===== config.mk =====
export PLATFORM = asap7
export DESIGN_NAME = cache_controller
export DESIGN_NICKNAME = d
export VERILOG_FILES = /design/src/rtl/cache_controller.sv
export SDC_FILE = /design/constraint.sdc
export NUM_CORES = 1
export LEC_CHECK = 0
export BUFFER_PORTS_ARGS = -buffer_cell BUFx2_ASAP7_75t_R
export CELL_PAD_IN_SITES_DETAIL_PLACEMENT = 1
export CELL_PAD_IN_SITES_GLOBAL_PLACEMENT = 1
export CORE_ASPECT_RATIO = 1.75
export CORE_MARGIN = 2
export CORE_UTILIZATION = 30
export CORNER = BC
export DETAILED_ROUTE_END_ITERATION = 8
export MAX_ROUTING_LAYER = M5
export PLACE_DENSITY = 0.69
export SETUP_SLACK_MARGIN = 40.0
export SYNTH_ARGS = -nofsm -noshare
export SYNTH_HDL_FRONTEND = slang
export SYNTH_SLANG_ARGS = --single-unit

===== constraint.sdc =====
# times in ps, capacitances in fF
create_clock -name clk -period 349 [get_ports clk]
set_clock_uncertainty 20 [all_clocks]
set_input_delay 52.35 -clock clk [delete_from_list [all_inputs] [get_ports clk]]
set_output_delay 52.35 -clock clk [all_outputs]
set_load 10 [all_outputs]

===== src/rtl/cache_controller.sv =====
// rtl/cache_controller.sv - request sequencer in front of a set-associative cache array
//
// Purpose:
//   Sequences single-word CPU loads and stores against a 4-way set-associative
//   cache array (1 word/line). Read misses fetch from memory and fill the array.
//   Stores are write-through, write-allocate. Owns the per-set round-robin
//   victim pointers and saturating hit/miss statistics.
//
// Ports:
//   clk, reset                 clock (rising edge), asynchronous active-low reset
//   cpu_req/we/addr/wdata      CPU request, sampled only when idle
//   cpu_rdata/done/busy        load data, one-cycle completion pulse, busy flag
//   cache_read/write/addr/     array control; cache_rdata/cache_hit are
//   cache_wdata/replace_way    combinational returns from the array
//   mem_req/we/addr/wdata      memory request, held until mem_ack
//   mem_rdata/mem_ack          memory return data and one-cycle completion
//   hit_count/miss_count       saturating lookup statistics
module cache_controller #(
  parameter int NUM_SETS = 32,
  parameter int NUM_WAYS = 4,
  parameter int CNT_W    = 16
) (
  input  logic                        clk,
  input  logic                        reset,
  input  logic                        cpu_req,
  input  logic                        cpu_we,
  input  logic [31:0]                 cpu_addr,
  input  logic [31:0]                 cpu_wdata,
  output logic [31:0]                 cpu_rdata,
  output logic                        cpu_done,
  output logic                        cpu_busy,
  output logic                        cache_read,
  output logic                        cache_write,
  output logic [31:0]                 cache_addr,
  output logic [31:0]                 cache_wdata,
  input  logic [31:0]                 cache_rdata,
  input  logic                        cache_hit,
  output logic [$clog2(NUM_WAYS)-1:0] replace_way,
  output logic                        mem_req,
  output logic                        mem_we,
  output logic [31:0]                 mem_addr,
  output logic [31:0]                 mem_wdata,
  input  logic [31:0]                 mem_rdata,
  input  logic                        mem_ack,
  output logic [CNT_W-1:0]            hit_count,
  output logic [CNT_W-1:0]            miss_count
);

  localparam int IDX_W = $clog2(NUM_SETS);
  localparam int WAY_W = $clog2(NUM_WAYS);

  typedef enum logic [2:0] {
    IDLE, LOOKUP, WR_CACHE, MEM_RD, FILL, MEM_WR, RESP
  } state_t;

  state_t            state, state_nxt;
  logic [31:0]       addr_q;
  logic              we_q;
  logic [31:0]       wdata_q;
  logic              hit_q;
  logic [31:0]       fill_q;
  logic [31:0]       rdata_q;
  logic [WAY_W-1:0]  rr_ptr [NUM_SETS];
  logic [IDX_W-1:0]  idx;

  assign idx = addr_q[IDX_W+1:2];

  always_ff @(posedge clk or negedge reset) begin
    if (!reset) begin
      state      <= IDLE;
      addr_q     <= '0;
      we_q       <= 1'b0;
      wdata_q    <= '0;
      hit_q      <= 1'b0;
      fill_q     <= '0;
      rdata_q    <= '0;
      hit_count  <= '0;
      miss_count <= '0;
      for (int i = 0; i < NUM_SETS; i++) rr_ptr[i] <= '0;
    end else begin
      state <= state_nxt;
      case (state)
        IDLE: begin
          if (cpu_req) begin
            addr_q  <= cpu_addr;
            we_q    <= cpu_we;
            wdata_q <= cpu_wdata;
          end
        end
        LOOKUP: begin
          hit_q <= cache_hit;
          if (cache_hit) begin
            if (hit_count != {CNT_W{1'b1}}) hit_count <= hit_count + 1'b1;
          end else begin
            if (miss_count != {CNT_W{1'b1}}) miss_count <= miss_count + 1'b1;
          end
          if (!we_q && cache_hit) rdata_q <= cache_rdata;
        end
        // A store hit overwrites the hitting way, so only an allocation
        // consumes the victim pointer.
        WR_CACHE: if (!hit_q) rr_ptr[idx] <= rr_ptr[idx] + 1'b1;
        MEM_RD: begin
          if (mem_ack) begin
            fill_q  <= mem_rdata;
            rdata_q <= mem_rdata;
          end
        end
        FILL: rr_ptr[idx] <= rr_ptr[idx] + 1'b1;
        default: ;
      endcase
    end
  end

  always_comb begin
    state_nxt   = state;
    cpu_done    = 1'b0;
    cpu_busy    = (state != IDLE);
    cache_read  = 1'b0;
    cache_write = 1'b0;
    cache_wdata = '0;
    replace_way = '0;
    mem_req     = 1'b0;
    mem_we      = 1'b0;
    mem_addr    = '0;
    mem_wdata   = '0;
    case (state)
      IDLE:     if (cpu_req) state_nxt = LOOKUP;
      LOOKUP: begin
        cache_read = 1'b1;
        if (we_q)           state_nxt = WR_CACHE;
        else if (cache_hit) state_nxt = RESP;
        else                state_nxt = MEM_RD;
      end
      WR_CACHE: begin
        cache_write = 1'b1;
        cache_wdata = wdata_q;
        replace_way = rr_ptr[idx];
        state_nxt   = MEM_WR;
      end
      MEM_RD: begin
        mem_req  = 1'b1;
        mem_addr = addr_q;
        if (mem_ack) state_nxt = FILL;
      end
      FILL: begin
        cache_write = 1'b1;
        cache_wdata = fill_q;
        replace_way = rr_ptr[idx];
        state_nxt   = RESP;
      end
      MEM_WR: begin
        mem_req   = 1'b1;
        mem_we    = 1'b1;
        mem_addr  = addr_q;
        mem_wdata = wdata_q;
        if (mem_ack) state_nxt = RESP;
      end
      RESP: begin
        cpu_done  = 1'b1;
        state_nxt = IDLE;
      end
      default:  state_nxt = IDLE;
    endcase
  end

  assign cache_addr = addr_q;
  assign cpu_rdata  = rdata_q;

endmodule


Word level (Yosys, flattened, before mapping)
Index checks and enable logic that the tools add are counted.
{"block": "classes", "mux": 26, "n_addsub": 3, "n_reduce_logical": 16, "bitwise_logic": 2, "n_eq_ne": 13, "n_lt_le_gt_ge": 2}
{"cell": "$mux 32", "count": 4}
{"cell": "$pmux 32 s2", "count": 2}
{"cell": "$pmux 64 s2", "count": 1}
{"cell": "$bwmux 64", "count": 1}
{"cell": "$mux 64", "count": 1}
{"cell": "$add 16x1->16 const B", "count": 2}
{"cell": "$ne 16x16->1 const B", "count": 2}
{"cell": "$pmux 3 s6", "count": 1}
{"cell": "$mux 3", "count": 5}
{"cell": "$reduce_and 3->1", "count": 4}
{"cell": "$bmux 2 s5", "count": 1}
{"cell": "$demux 2 s5", "count": 1}
{"cell": "$ne 2x2->1 const B", "count": 5}
{"cell": "$eq 3x3->1 const B", "count": 3}
{"cell": "$mux 2", "count": 4}
{"cell": "$eq 3x2->1 const B", "count": 2}
{"cell": "$ge 6x6->1 const B", "count": 1}
{"cell": "$lt 6x1->1 const B", "count": 1}
{"cell": "$not 5->6", "count": 1}
{"cell": "$reduce_and 2->1", "count": 3}
{"cell": "$mux 1", "count": 5}
{"cell": "$reduce_bool 2->1", "count": 2}
{"cell": "$reduce_or 2->1", "count": 2}
{"cell": "$eq 3x1->1 const B", "count": 1}
{"cell": "6 further kinds", "count": 7}
{"block": "word_totals", "input_bits": 134, "word_cells": 103, "out_inout_bits": 200, "regBits": 229}

Longest topological paths before layout
Gate-level depths: netlist of run 1.
{"block": "logic_depth", "ltp_word": 8, "ltp_mapped": 11}

Least setup slack after synthesis of run 1
OpenSTA, ideal clock, no wires.
{"block": "synth_path", "path_type": "register to output", "start": "register addr_q[4], in the netlist cache_addr[4]", "end": "output port replace_way[0]", "path_stages_with_launch": 10, "path_slack_ps": 4.8, "required_ps": 276.6, "arrival_time_ps": 271.9, "path_buffers": 3, "path_cell_list": "DFFASRHQNx1 > INVx1 > AND3x1 > BUFx3 > AND3x1 > OR4x1 > OR4x1 > BUFx6f > BUFx4f > AND2x2"}
{"block": "synth_via", "elab_chain_len": 5}
{"item": "from (decl)", "line_no": "57", "text": "logic [31:0] addr_q;"}
{"item": "from (signal assigned)", "line_no": "85", "text": "addr_q <= cpu_addr;"}
{"item": "$not 5->6 (not written as such)", "line_no": "137, 148"}
{"item": "$bmux 2 s5", "line_no": "137, 148"}
{"item": "$mux 2 (not written as such) (2 in series)", "line_no": "137, 148"}
{"item": "$mux 2"}
{"item": "to (decl)", "line_no": "38", "text": "output logic [$clog2(NUM_WAYS)-1:0] replace_way,"}
Every way passes these cells. The select of a mux whose other input is x is not followed.

Worst setup path after layout of run 1
{"block": "layout_path", "start": "register addr_q[3], in the netlist cache_addr[3]", "end": "output port replace_way[1]"}
Same word-level chain as after synthesis.

==> results.md, run 1 <==
* Outcome: finished with violations
* Failing checks: negative setup slack
* NumNets Final at 2223
* Hold slack at 0.3668 ps
* Most frequent cells in the layout: BUFx2, DFFASRHQNx1, TIEHIx1
* Final WS setup at -14.83 ps
* Placed wire-length estimate at 4.289 mm
* Placer Congestion at 0.6264
* Drt first pass iters at 4
* Setup TNS Final at -27.27 ps
* Startpoint Class: flip-flop
* Worst slew margin at 39.30%
* Final Hold Viols at 0
* Die ar. at 803.5 sq um
* Share of cells above drive strength 1 at 44.35%
* Synth unique cells at 35
* Vias at 15.13k
* Clk slew on worst S/H paths at 20 ps
* Initial drt markers at 320
* Vias in the first global route at 14.57k
* Launch point of the worst hold path: cpu_wdata[18]
* Syn Inst Count at 1242
* Port bufs at 333
* YS warnings at 1
* Root Buffer: BUFx8
* HP Class: in2reg
* RSZ-0062 raised after global routing: yes
* Final Core Density at 44.95%
* Worst reg2reg path depth at 12
* Fillers at 3729
* Sequential area share after synthesis at 49.36%
* Maximum resistive drop on vdd at 6.315 mV
* Final Cycle Share at 104.2%
* Post-Route WL at 6.289 mm
* CP Data Required Time at 277 ps
* CTS Buf Count at 14
* First-pass GRT wire length at 8.852 mm
* GRT overflow at 0
* Critical Path Sink Type: primary output
* Kind of critical path: reg2out
* Max-slew violations at 0
* LEAKAGE at 145.5 nW
* Top-level port count at 334
* Pwr per Cell Area at 30370 nW/um^2
* Final non-filler cell total at 2333
* Placed instance count at 2000
* Crit path max fanout at 8
* Avg WL per Cell at 2.696 um
* Top delay family on crit path: simple AND/OR/NAND/NOR gates
* Core region area at 579.8 sq um
* Vias/cell at 6.486
* FMAX at 2.749 GHz
* Final worst path period need at 363.8 ps
* RR Endpoint: rr_ptr[39]
* Clk Latency, worst-skew pair at 65 ps
* Arrival @ worst endpoint at 291 ps
* Rows at 118
* Initial Utilization at 30.33%
* Max incr delay on CP at 52 ps
* MaxCap Viol Count at 0
* Final setup fails at 2
* Critical Path, Cell by Cell: BUFx10, BUFx12f, AND2x2, AO21x1, OR4x1, AND5x1, AND4x2, AOI21x1, BUFx6f
* WHS Path Cells at 4
* R2R Setup Slk at 20 ps
* #FFs+latches synth at 229
* Gr usage total at 11.40%
* Avg Inst Size Synth at 0.1416 sq um
* Post-Syn Area at 175.9 sq um
* Largest net degree at the start of global routing at 65
* DRC viols at 0
* Worst flop-to-flop path startpoint: cache_addr[3]
* CTS tree: done
* Commonest non-fill, non-tap cell in the layout: BUFx2
* Area grow syn2layout at 48.19%
* Antenna Cells at 0
* Final ANT Viol Nets at 0
* Total clock sinks at 229
* Crit-path slowest cell: DFFASRHQNx1
* Slew @ Worst Pin at 194.3 ps
* Die width at 22.30 um
* CTS H-tree depth at 1
* Die Ht at 36.03 um
* Hold Path End: wdata_q[18]
* Total Power at 0.007914 W
* Bufs and invs on worst path at 3
* Maximum root-to-sink buffer count at 3
## synthesized netlist by cell type, drive strengths merged
master     instances  area, sq um
AND2              55        4.870
AND3              24        2.100
AND4              11        1.123
AND5               1       0.1166
AO21             210        18.39
AO22               2       0.2624
AO221              1       0.1458
AO222              1       0.1750
AOI21              5       0.5832
AOI22              3       0.4374
BUF               82        7.115
DFFASRHQN        229        86.81
INV              130        5.759
NAND2             90        7.932
NOR2             221        19.33
OA21              52        5.307
OA211              6       0.6998
OAI21             21        2.449
OAI22             32        4.666
OR2                9       0.7873
OR3               17        1.487
OR4               11        1.123
OR5                8       0.9331
TIEHI              1      0.04374
XNOR2             20        3.222
## per-layer routing
metal / track usage [%] / vias up / routed length [um]
M3: 19.42 / 981 / 3289
M6: - / 0 / 0
M2: 15.95 / 8480 / 1931
M1: - / 5475 / -
M7: - / - / 0
M4: 4.748 / 197 / 798
M5: 2.342 / 0 / 270
## state kept, by name, indices dropped and copies added, names as in the netlist, 3 cells and up
name,cells
fill_q,32
cpu_rdata,32
wdata_q,32
state,3
rr_ptr,64
miss_count,16
hit_count,16
cache_addr,32
## worst register-to-register path: cells and delay by family (launching register included)
kind | cells | stage delay [ps]
XOR/XNOR | 1 | 28
buffers and inverters | 5 | 93
AND/OR/NAND/NOR | 2 | 41
flip-flops | 1 | 52
AO/OA/AOI/OAI | 4 | 79
## area by class of cell
type | count | area [sq um] | area share (%)
clock buffers | 21 | 5.234 | 2.008
clock inverters | 3 | 0.5540 | 0.2126
inverters | 130 | 5.978 | 2.294
multi-input cells | 800 | 80.18 | 30.76
flip-flops and latches | 229 | 86.81 | 33.31
well taps | 236 | 6.882 | 2.641
tie cells | 229 | 10.02 | 3.843
repair buffers | 684 | 64.82 | 24.87
repair inverters | 1 | 0.1458 | 0.05594
## metrics by stage
step	instance area [sq um]	setup slack, ps
floorplan	186.1	29.95
global placement	214.5	19.76
detailed placement	214.5	16.96
CTS	251.3	-18.44
global route	260.6	-23.18
finish	260.6	-14.83
## how the worst max path moves through the flow
stage / startpoint / to / slack [ps] / cells past startpoint
2_1_floorplan: cache_addr[4] / replace_way[0] / 30 / 9
3_3_place_gp: cache_addr[4] / replace_way[0] / 20 / 7
3_5_place_dp: cache_addr[4] / replace_way[0] / 17 / 7
4_1_cts: cache_addr[3] / replace_way[0] / -18 / 9
5_1_grt: cache_addr[3] / replace_way[1] / -23 / 9
6_report: cache_addr[3] / replace_way[1] / -15 / 9
## kinds of logic after synthesis
group / Yosys count / synth area share [%]
AND/OR/NAND/NOR: 447 / 22.63
AO/OA/AOI/OAI: 333 / 18.83
flip-flops: 229 / 49.36
buffers and inverters: 212 / 7.321
XOR/XNOR: 20 / 1.832
other: 1 / 0.02487
## power breakdown
group          internal [W]  total [W]  switching [W]
clock              0.000423   0.000795       0.000373
sequential          0.00155    0.00203       0.000486
combinational       0.00216    0.00508        0.00293
total               0.00413    0.00791        0.00379
## timing repair
action | in CTS | in global routing
pin swaps | 16 | 14
resized for setup | 319 | 174
endpoints found under the hold margin | 171 | 2
hold buffers | 245 | 2
setup endpoints to repair | 150 | 147
gates cloned | 8 | 6
setup buffers | 29 | 19
Note: power is estimated with default switching activity, not from simulation.
==> run 2, diff against run 1 <==
--- a/config.mk
+++ b/config.mk
@@ -5,6 +5,7 @@
 export SDC_FILE = /design/constraint.sdc
 export NUM_CORES = 1
 export LEC_CHECK = 0
+export ABC_AREA = 1
 export BUFFER_PORTS_ARGS = -buffer_cell BUFx2_ASAP7_75t_R
 export CELL_PAD_IN_SITES_DETAIL_PLACEMENT = 1
 export CELL_PAD_IN_SITES_GLOBAL_PLACEMENT = 1
==> run 2 against run 1 <==
Net effect:
- the run now ends clean
- synthesized cell count up 6.4%
- die area up 4.1%
- register-to-register slack better by 28 ps
- final cell count up 3.1%
- total power up 1.1%
- combinational power up 2%
- maximum frequency up 10%
- wire length up 8.8%
==> results.md, run 2 <==
* Drt first pass iters at 4
* Final worst path period need at 330.8 ps
* Switching Share at 49.52%
* Crit path max fanout at 12
* Die Ht at 36.79 um
* YS warnings at 1
* RSZ-0062 raised after global routing: yes
* Gr usage total at 12.09%
* Core region area at 603.6 sq um
* Critical Path Sink Type: primary output
* First-pass GRT wire length at 9.566 mm
* Max reg flops at 64
* Initial drt markers at 378
* Die ar. at 836.3 sq um
* Largest net degree at the start of global routing at 65
* Final Hold Viols at 0
* Commonest non-fill, non-tap cell in the layout: BUFx2
* Cell Int Power at 0.004038 W
* Placed wire-length estimate at 4.685 mm
* Post-Syn Area at 184.3 sq um
* Vias/cell at 6.531
* Area contributors post-synth: DFFASRHQNx1, NOR2x1, AO21x1
* Port bufs at 333
* DR WL M4 at 710 um
* CTS H-tree depth at 1
* Vias in the first global route at 15.24k
* Maximum resistive drop on vdd at 8.287 mV
* HP Class: in2async
* Clk slew on worst S/H paths at 14 ps
* Final setup fails at 0
* NumNets Final at 2292
* Worst slew margin at 60.01%
* Worst reg2reg path depth at 11
* Initial Utilization at 30.53%
* CP Data Required Time at 277 ps
* Max incr delay on CP at 43 ps
* Fillers at 3874
* Worst flop-to-flop path startpoint: cache_addr[5]
* Final Cycle Share at 94.78%
* Top_reg_cell synth: DFFASRHQNx1
* FMAX at 3.023 GHz
* Avg Inst Size Synth at 0.1395 sq um
* Crit-path slowest cell: DFFASRHQNx1
* Final ANT Viol Nets at 0
* Top-level port count at 334
* Pwr per Cell Area at 29770 nW/um^2
* DRC viols at 0
* Clk Latency, worst-skew pair at 65 ps
* Vias at 15.71k
* Outcome: completed
* CTS Buf Count at 14
* Comb pwr share at 64.5%
* Arrival @ worst endpoint at 258 ps
* Placed cell area at 223.1 sq um
* Setup TNS Final at 0 ps
* LEAKAGE at 150.5 nW
* Top-count cell post-synth: NOR2x1
* Synth unique cells at 28
* Placer Congestion at 0.6469
* R2R Setup Slk at 47 ps
* Sequential area share after synthesis at 47.11%
* M3 WL at 3.766 mm
* Total Power at 0.008000 W
* Share of power burned in registers at 25.3%
* Max-slew violations at 0
* Rows at 120
* Startpoint Class: flip-flop
* Final Cell Area at 268.8 sq um
* Net Sw Power at 0.003962 W
* Syn Inst Count at 1321
* Antenna Cells at 0
* Die width at 22.73 um
* Post-Route WL at 6.844 mm
* CTS tree: done
* Critical Path, Cell by Cell: BUFx6f, BUFx16f, OR2x2, AOI21x1, OAI21x1, NAND2x1, NOR2x1, NAND2x1, AND2x2, BUFx6f
* Final WS setup at 18.21 ps
* RR Endpoint: rr_ptr[7]
* Maximum root-to-sink buffer count at 3
* Share of cells above drive strength 1 at 41.51%
* Total clock sinks at 229
* Area grow syn2layout at 45.86%
* Post-synth ARST share at 100.0%
* Worst slack at placement at 40.74 ps
* MaxCap Viol Count at 0
* DRT M2 WL at 2.074 mm
* Top cells by count, synth: NOR2x1, DFFASRHQNx1, AO21x1
* #FFs+latches synth at 229
* Kind of critical path: reg2out
* Leading area contributor after synthesis: DFFASRHQNx1
* Clock power frac at 10.1%
* Top-area cell type share of the netlist area at 47.11%
* Most frequent cells in the layout: BUFx2, DFFASRHQNx1, TIEHIx1
* Avg WL per Cell at 2.845 um
* Biggest register: rr_ptr
* Root Buffer: BUFx8
* GRT overflow at 0
* Slew @ Worst Pin at 128.0 ps
run 2: cell count changes after synthesis, sizes merged, moves of 5 or more:
cell / previous run / this run
AND3: 24 / 84
AOI21: 5 / 60
NOR2: 221 / 256
AO21: 210 / 180
XOR2: 0 / 27
XNOR2: 20 / 0
OR3: 17 / 3
AND2: 55 / 42
AND4: 11 / 3
OR5: 8 / 0
INV: 130 / 137
OR4: 11 / 4
OA211: 6 / 0
OAI21: 21 / 26
run 2: critical path: cells and delay by family, from the launching register on:
| kind | cells | cell delay (ps) |
|---|---|---|
| AO/OA/AOI/OAI | 2 | 20 |
| buffers and inverters | 3 | 52 |
| flip-flops | 1 | 43 |
| AND/OR/NAND/NOR | 5 | 69 |
run 2: cell type report:
cell class                 instances  area [sq um]  share of cell area, %
clock buffer                      20         5.322                  1.980
clock inverter                     4        0.3645                 0.1356
inverter                         137         6.386                  2.376
multi-input combinational        875         89.03                  33.12
sequential                       229         86.81                  32.30
tap                              240         6.998                  2.604
tie                              229         10.02                  3.727
timing repair buffer             672         63.85                  23.75
run 2: per-stage QoR:
stage / hold WS (ps) / utilization, % / std cells
after floorplan: 15.45 / - / 1549
after global placement: 17.47 / 36.97 / 2079
after detailed placement: 18.34 / 36.97 / 2079
after CTS: 0.0003331 / 42.69 / 2377
after global routing: 0.5463 / 44.53 / 2406
final: 2.565 / 44.53 / 2406
run 2: cells by family (layout without fill, tap and decap cells):
kind of cell | count (synthesis) | after routing | share of synthesized area (%)
other cells | 1 | 229 | 0.02374
xor+xnor | 27 | 27 | 2.350
buf+inv | 216 | 833 | 6.765
compound gates | 350 | 350 | 19.45
simple gates | 498 | 498 | 24.30
flops | 229 | 229 | 47.11
run 2: how the worst max path moves through the flow:
stage | from | to | cells past startpoint
final | cache_addr[2] | replace_way[1] | 10
after global routing | cache_addr[2] | replace_way[1] | 10
after CTS | cache_addr[2] | replace_way[0] | 11
after detailed placement | state[0] | cpu_rdata[17] | 9
after global placement | state[0] | cpu_rdata[17] | 9
after floorplan | state[0] | mem_addr[22] | 7
run 2: per-layer routing:
| metal | global-route usage, % | share of wire [%] |
|---|---|---|
| M2 | 16.57 | 30 |
| M3 | 21.75 | 55 |
| M4 | 3.844 | 10 |
| M5 | 2.483 | 4.3 |
| M6 | - | 0 |
| M7 | - | 0 |
run 2: what timing repair did:
item | in CTS | in global routing
endpoints found under the setup margin | 105 | 131
gates cloned | 11 | 2
resized for setup | 285 | 183
setup buffers | 29 | 24
hold buffers | 234 | 3
pin swaps | 18 | 8
endpoints found under the hold margin | 168 | 3
run 2: power by group through the flow:
stage          registers, W  clock network (W)  logic, W
3_3_place_gp        0.00203                  0   0.00421
3_5_place_dp        0.00204                  0   0.00424
2_1_floorplan       0.00196                  0   0.00349
4_1_cts             0.00201           0.000819   0.00481
6_report            0.00203           0.000810   0.00516
5_1_grt             0.00205           0.000846   0.00533
==> run 3, diff against run 2 <==
--- a/config.mk
+++ b/config.mk
@@ -7,15 +7,13 @@
 export LEC_CHECK = 0
 export ABC_AREA = 1
 export BUFFER_PORTS_ARGS = -buffer_cell BUFx2_ASAP7_75t_R
-export CELL_PAD_IN_SITES_DETAIL_PLACEMENT = 1
-export CELL_PAD_IN_SITES_GLOBAL_PLACEMENT = 1
 export CORE_ASPECT_RATIO = 1.75
 export CORE_MARGIN = 2
 export CORE_UTILIZATION = 30
 export CORNER = BC
 export DETAILED_ROUTE_END_ITERATION = 8
 export MAX_ROUTING_LAYER = M5
-export PLACE_DENSITY = 0.69
+export PLACE_DENSITY = 0.59
 export SETUP_SLACK_MARGIN = 40.0
 export SYNTH_ARGS = -nofsm -noshare
 export SYNTH_HDL_FRONTEND = slang
==> run 3 against run 2 <==
Net effect:
- first-iteration DRC count down 24%
- non-clock buffer count up 7
- sequential power about the same
- combinational power down 5.0%
- maximum frequency up 0.57%
- critical endpoint unchanged
- highest routed layer unchanged
==> results.md, run 3 (synthesis gave the netlist of run 2 again) <==
* Rows at 120
* Placed wire-length estimate at 4.294 mm
* RSZ-0062 raised after global routing: yes
* Worst reg2reg path depth at 11
* Worst flop-to-flop path startpoint: state[2]
* Worst slew margin at 45.00%
* Initial Utilization at 30.53%
* Final WS setup at 20.09 ps
* NumNets Final at 2299
* Critical Path Sink Type: primary output
* Maximum root-to-sink buffer count at 3
* Die width at 22.73 um
* LEAKAGE at 143.4 nW
* Clock power frac at 10.3%
* Max reg flops at 64
* Port bufs at 333
* Reg area at 86.81 sq um
* Worst slack at placement at 38.26 ps
* R2R Setup Slk at 51 ps
* Core region area at 603.6 sq um
* Critical path startpoint: cache_addr[2]
* Cell Int Power at 0.003851 W
* DRC viols at 0
* Setup TNS Final at 0 ps
* Comb pwr share at 63.7%
* GRT overflow at 0
* DR WL M4 at 674 um
* Max-slew violations at 0
* DRT M2 WL at 1.895 mm
* Crit path max fanout at 25
* Clk Latency, worst-skew pair at 66 ps
* CTS Buf Count at 14
* Placer Congestion at 0.6413
* Gr usage total at 10.70%
* Antenna Cells at 0
* Launch point of the worst hold path: cpu_wdata[5]
* Vias at 15.33k
* MaxCap Viol Count at 0
* CTS tree: done
* Largest net degree at the start of global routing at 65
* Share of cells above drive strength 1 at 40.70%
* Net Sw Power at 0.003837 W
* Final Hold Viols at 0
* Die Ht at 36.79 um
* Critical Path End: replace_way[1]
* CP Data Required Time at 277 ps
* Area of the multi-input gates at 87.95 sq um
* Share of power burned in registers at 26.0%
* Hold slack at 3.955 ps
* Kind of critical path: reg2out
* Final ANT Viol Nets at 0
* Most frequent cells in the layout: BUFx2, NOR2x1, DFFASRHQNx1, TIEHIx1, AO21x1
* Top-level port count at 334
* Slew @ Worst Pin at 176.0 ps
* Final Cycle Share at 94.24%
* Arrival @ worst endpoint at 257 ps
* Final setup fails at 0
* Area grow syn2layout at 43.38%
* Startpoint Class: flip-flop
* Final worst path period need at 328.9 ps
* Initial drt markers at 287
* Drt first pass iters at 4
* Outcome: completed
* Switching Share at 49.91%
* Die ar. at 836.3 sq um
* RR Endpoint: rr_ptr[0]
* Maximum resistive drop on vdd at 10.68 mV
* Total Power at 0.007688 W
* Vias in the first global route at 14.54k
* Biggest register: rr_ptr
* M3 WL at 3.152 mm
* FMAX at 3.040 GHz
* HP Class: in2reg
* Clk slew on worst S/H paths at 17 ps
* Root Buffer: BUFx8
* Post-Route WL at 6.000 mm
* CTS H-tree depth at 1
* Vias/cell at 6.354
* Avg WL per Cell at 2.488 um
* First-pass GRT wire length at 8.594 mm
* Final Core Density at 43.77%
* Commonest non-fill, non-tap cell in the layout: BUFx2
* Fillers at 2958
* Total clock sinks at 229
* Pwr per Cell Area at 29100 nW/um^2
run 3: worst min path at each step:
stage | endpoint | slack, ps | cells after the start
3_5_place_dp | miss_count[15] | 17 | 1
4_1_cts | fill_q[13] | 0.06 | 4
6_report | wdata_q[5] | 4 | 4
3_3_place_gp | miss_count[15] | 18 | 1
5_1_grt | wdata_q[9] | 0.07 | 4
2_1_floorplan | cache_addr[0] | 15 | 0
run 3: critical path, cell delays in order (launching register included):
cell and delay (ps):
DFFASRHQNx1 42, BUFx6f 19, INVx5 17, NAND2x1 20
AOI21x1 10, OAI21x1 14, NAND2x1 8, NOR2x1 9
NAND2x1 8, AND2x2 16, BUFx6f 16
run 3: layout make-up:
type / instances / area share (%)
inverter: 137 / 2.445
multi-input combinational: 875 / 33.29
sequential: 229 / 32.86
clock buffer: 19 / 1.942
tie: 229 / 3.791
clock inverter: 4 / 0.2428
tap: 240 / 2.649
timing repair buffer: 679 / 22.79
run 3: what timing repair did:
item                       CTS  global route
gates cloned                 7             8
hold endpoints to repair   164             3
setup endpoints to repair  100            77
pin swaps                   24            14
resized for setup          206           134
setup buffers               29            10
hold buffers               256             3
run 3: layer usage:
metal / vias to the layer above / part of all wire (%) / GRT usage, %
M7: - / 0 / -
M6: 0 / 0 / -
M5: 0 / 4.6 / 2.318
M4: 207 / 11 / 3.638
M3: 890 / 53 / 18.39
M2: 8519 / 32 / 15.37
M1: 5709 / - / -
run 3: power by group through the flow:
| stage | clock (W) | sequential (W) | combinational, W |
|---|---|---|---|
| 5_1_grt | 0.000839 | 0.00202 | 0.00506 |
| 6_report | 0.000795 | 0.00200 | 0.00490 |
| 3_5_place_dp | 0 | 0.00203 | 0.00420 |
| 3_3_place_gp | 0 | 0.00203 | 0.00418 |
| 2_1_floorplan | 0 | 0.00196 | 0.00349 |
| 4_1_cts | 0.000807 | 0.00200 | 0.00464 |
run 3: metrics by stage:
stage	std cells	cell area, sq um
after floorplan	1549	194.2
after global placement	2076	222.6
final	2412	264.2
after CTS	2391	256.4
after detailed placement	2076	222.6
after global routing	2412	264.2
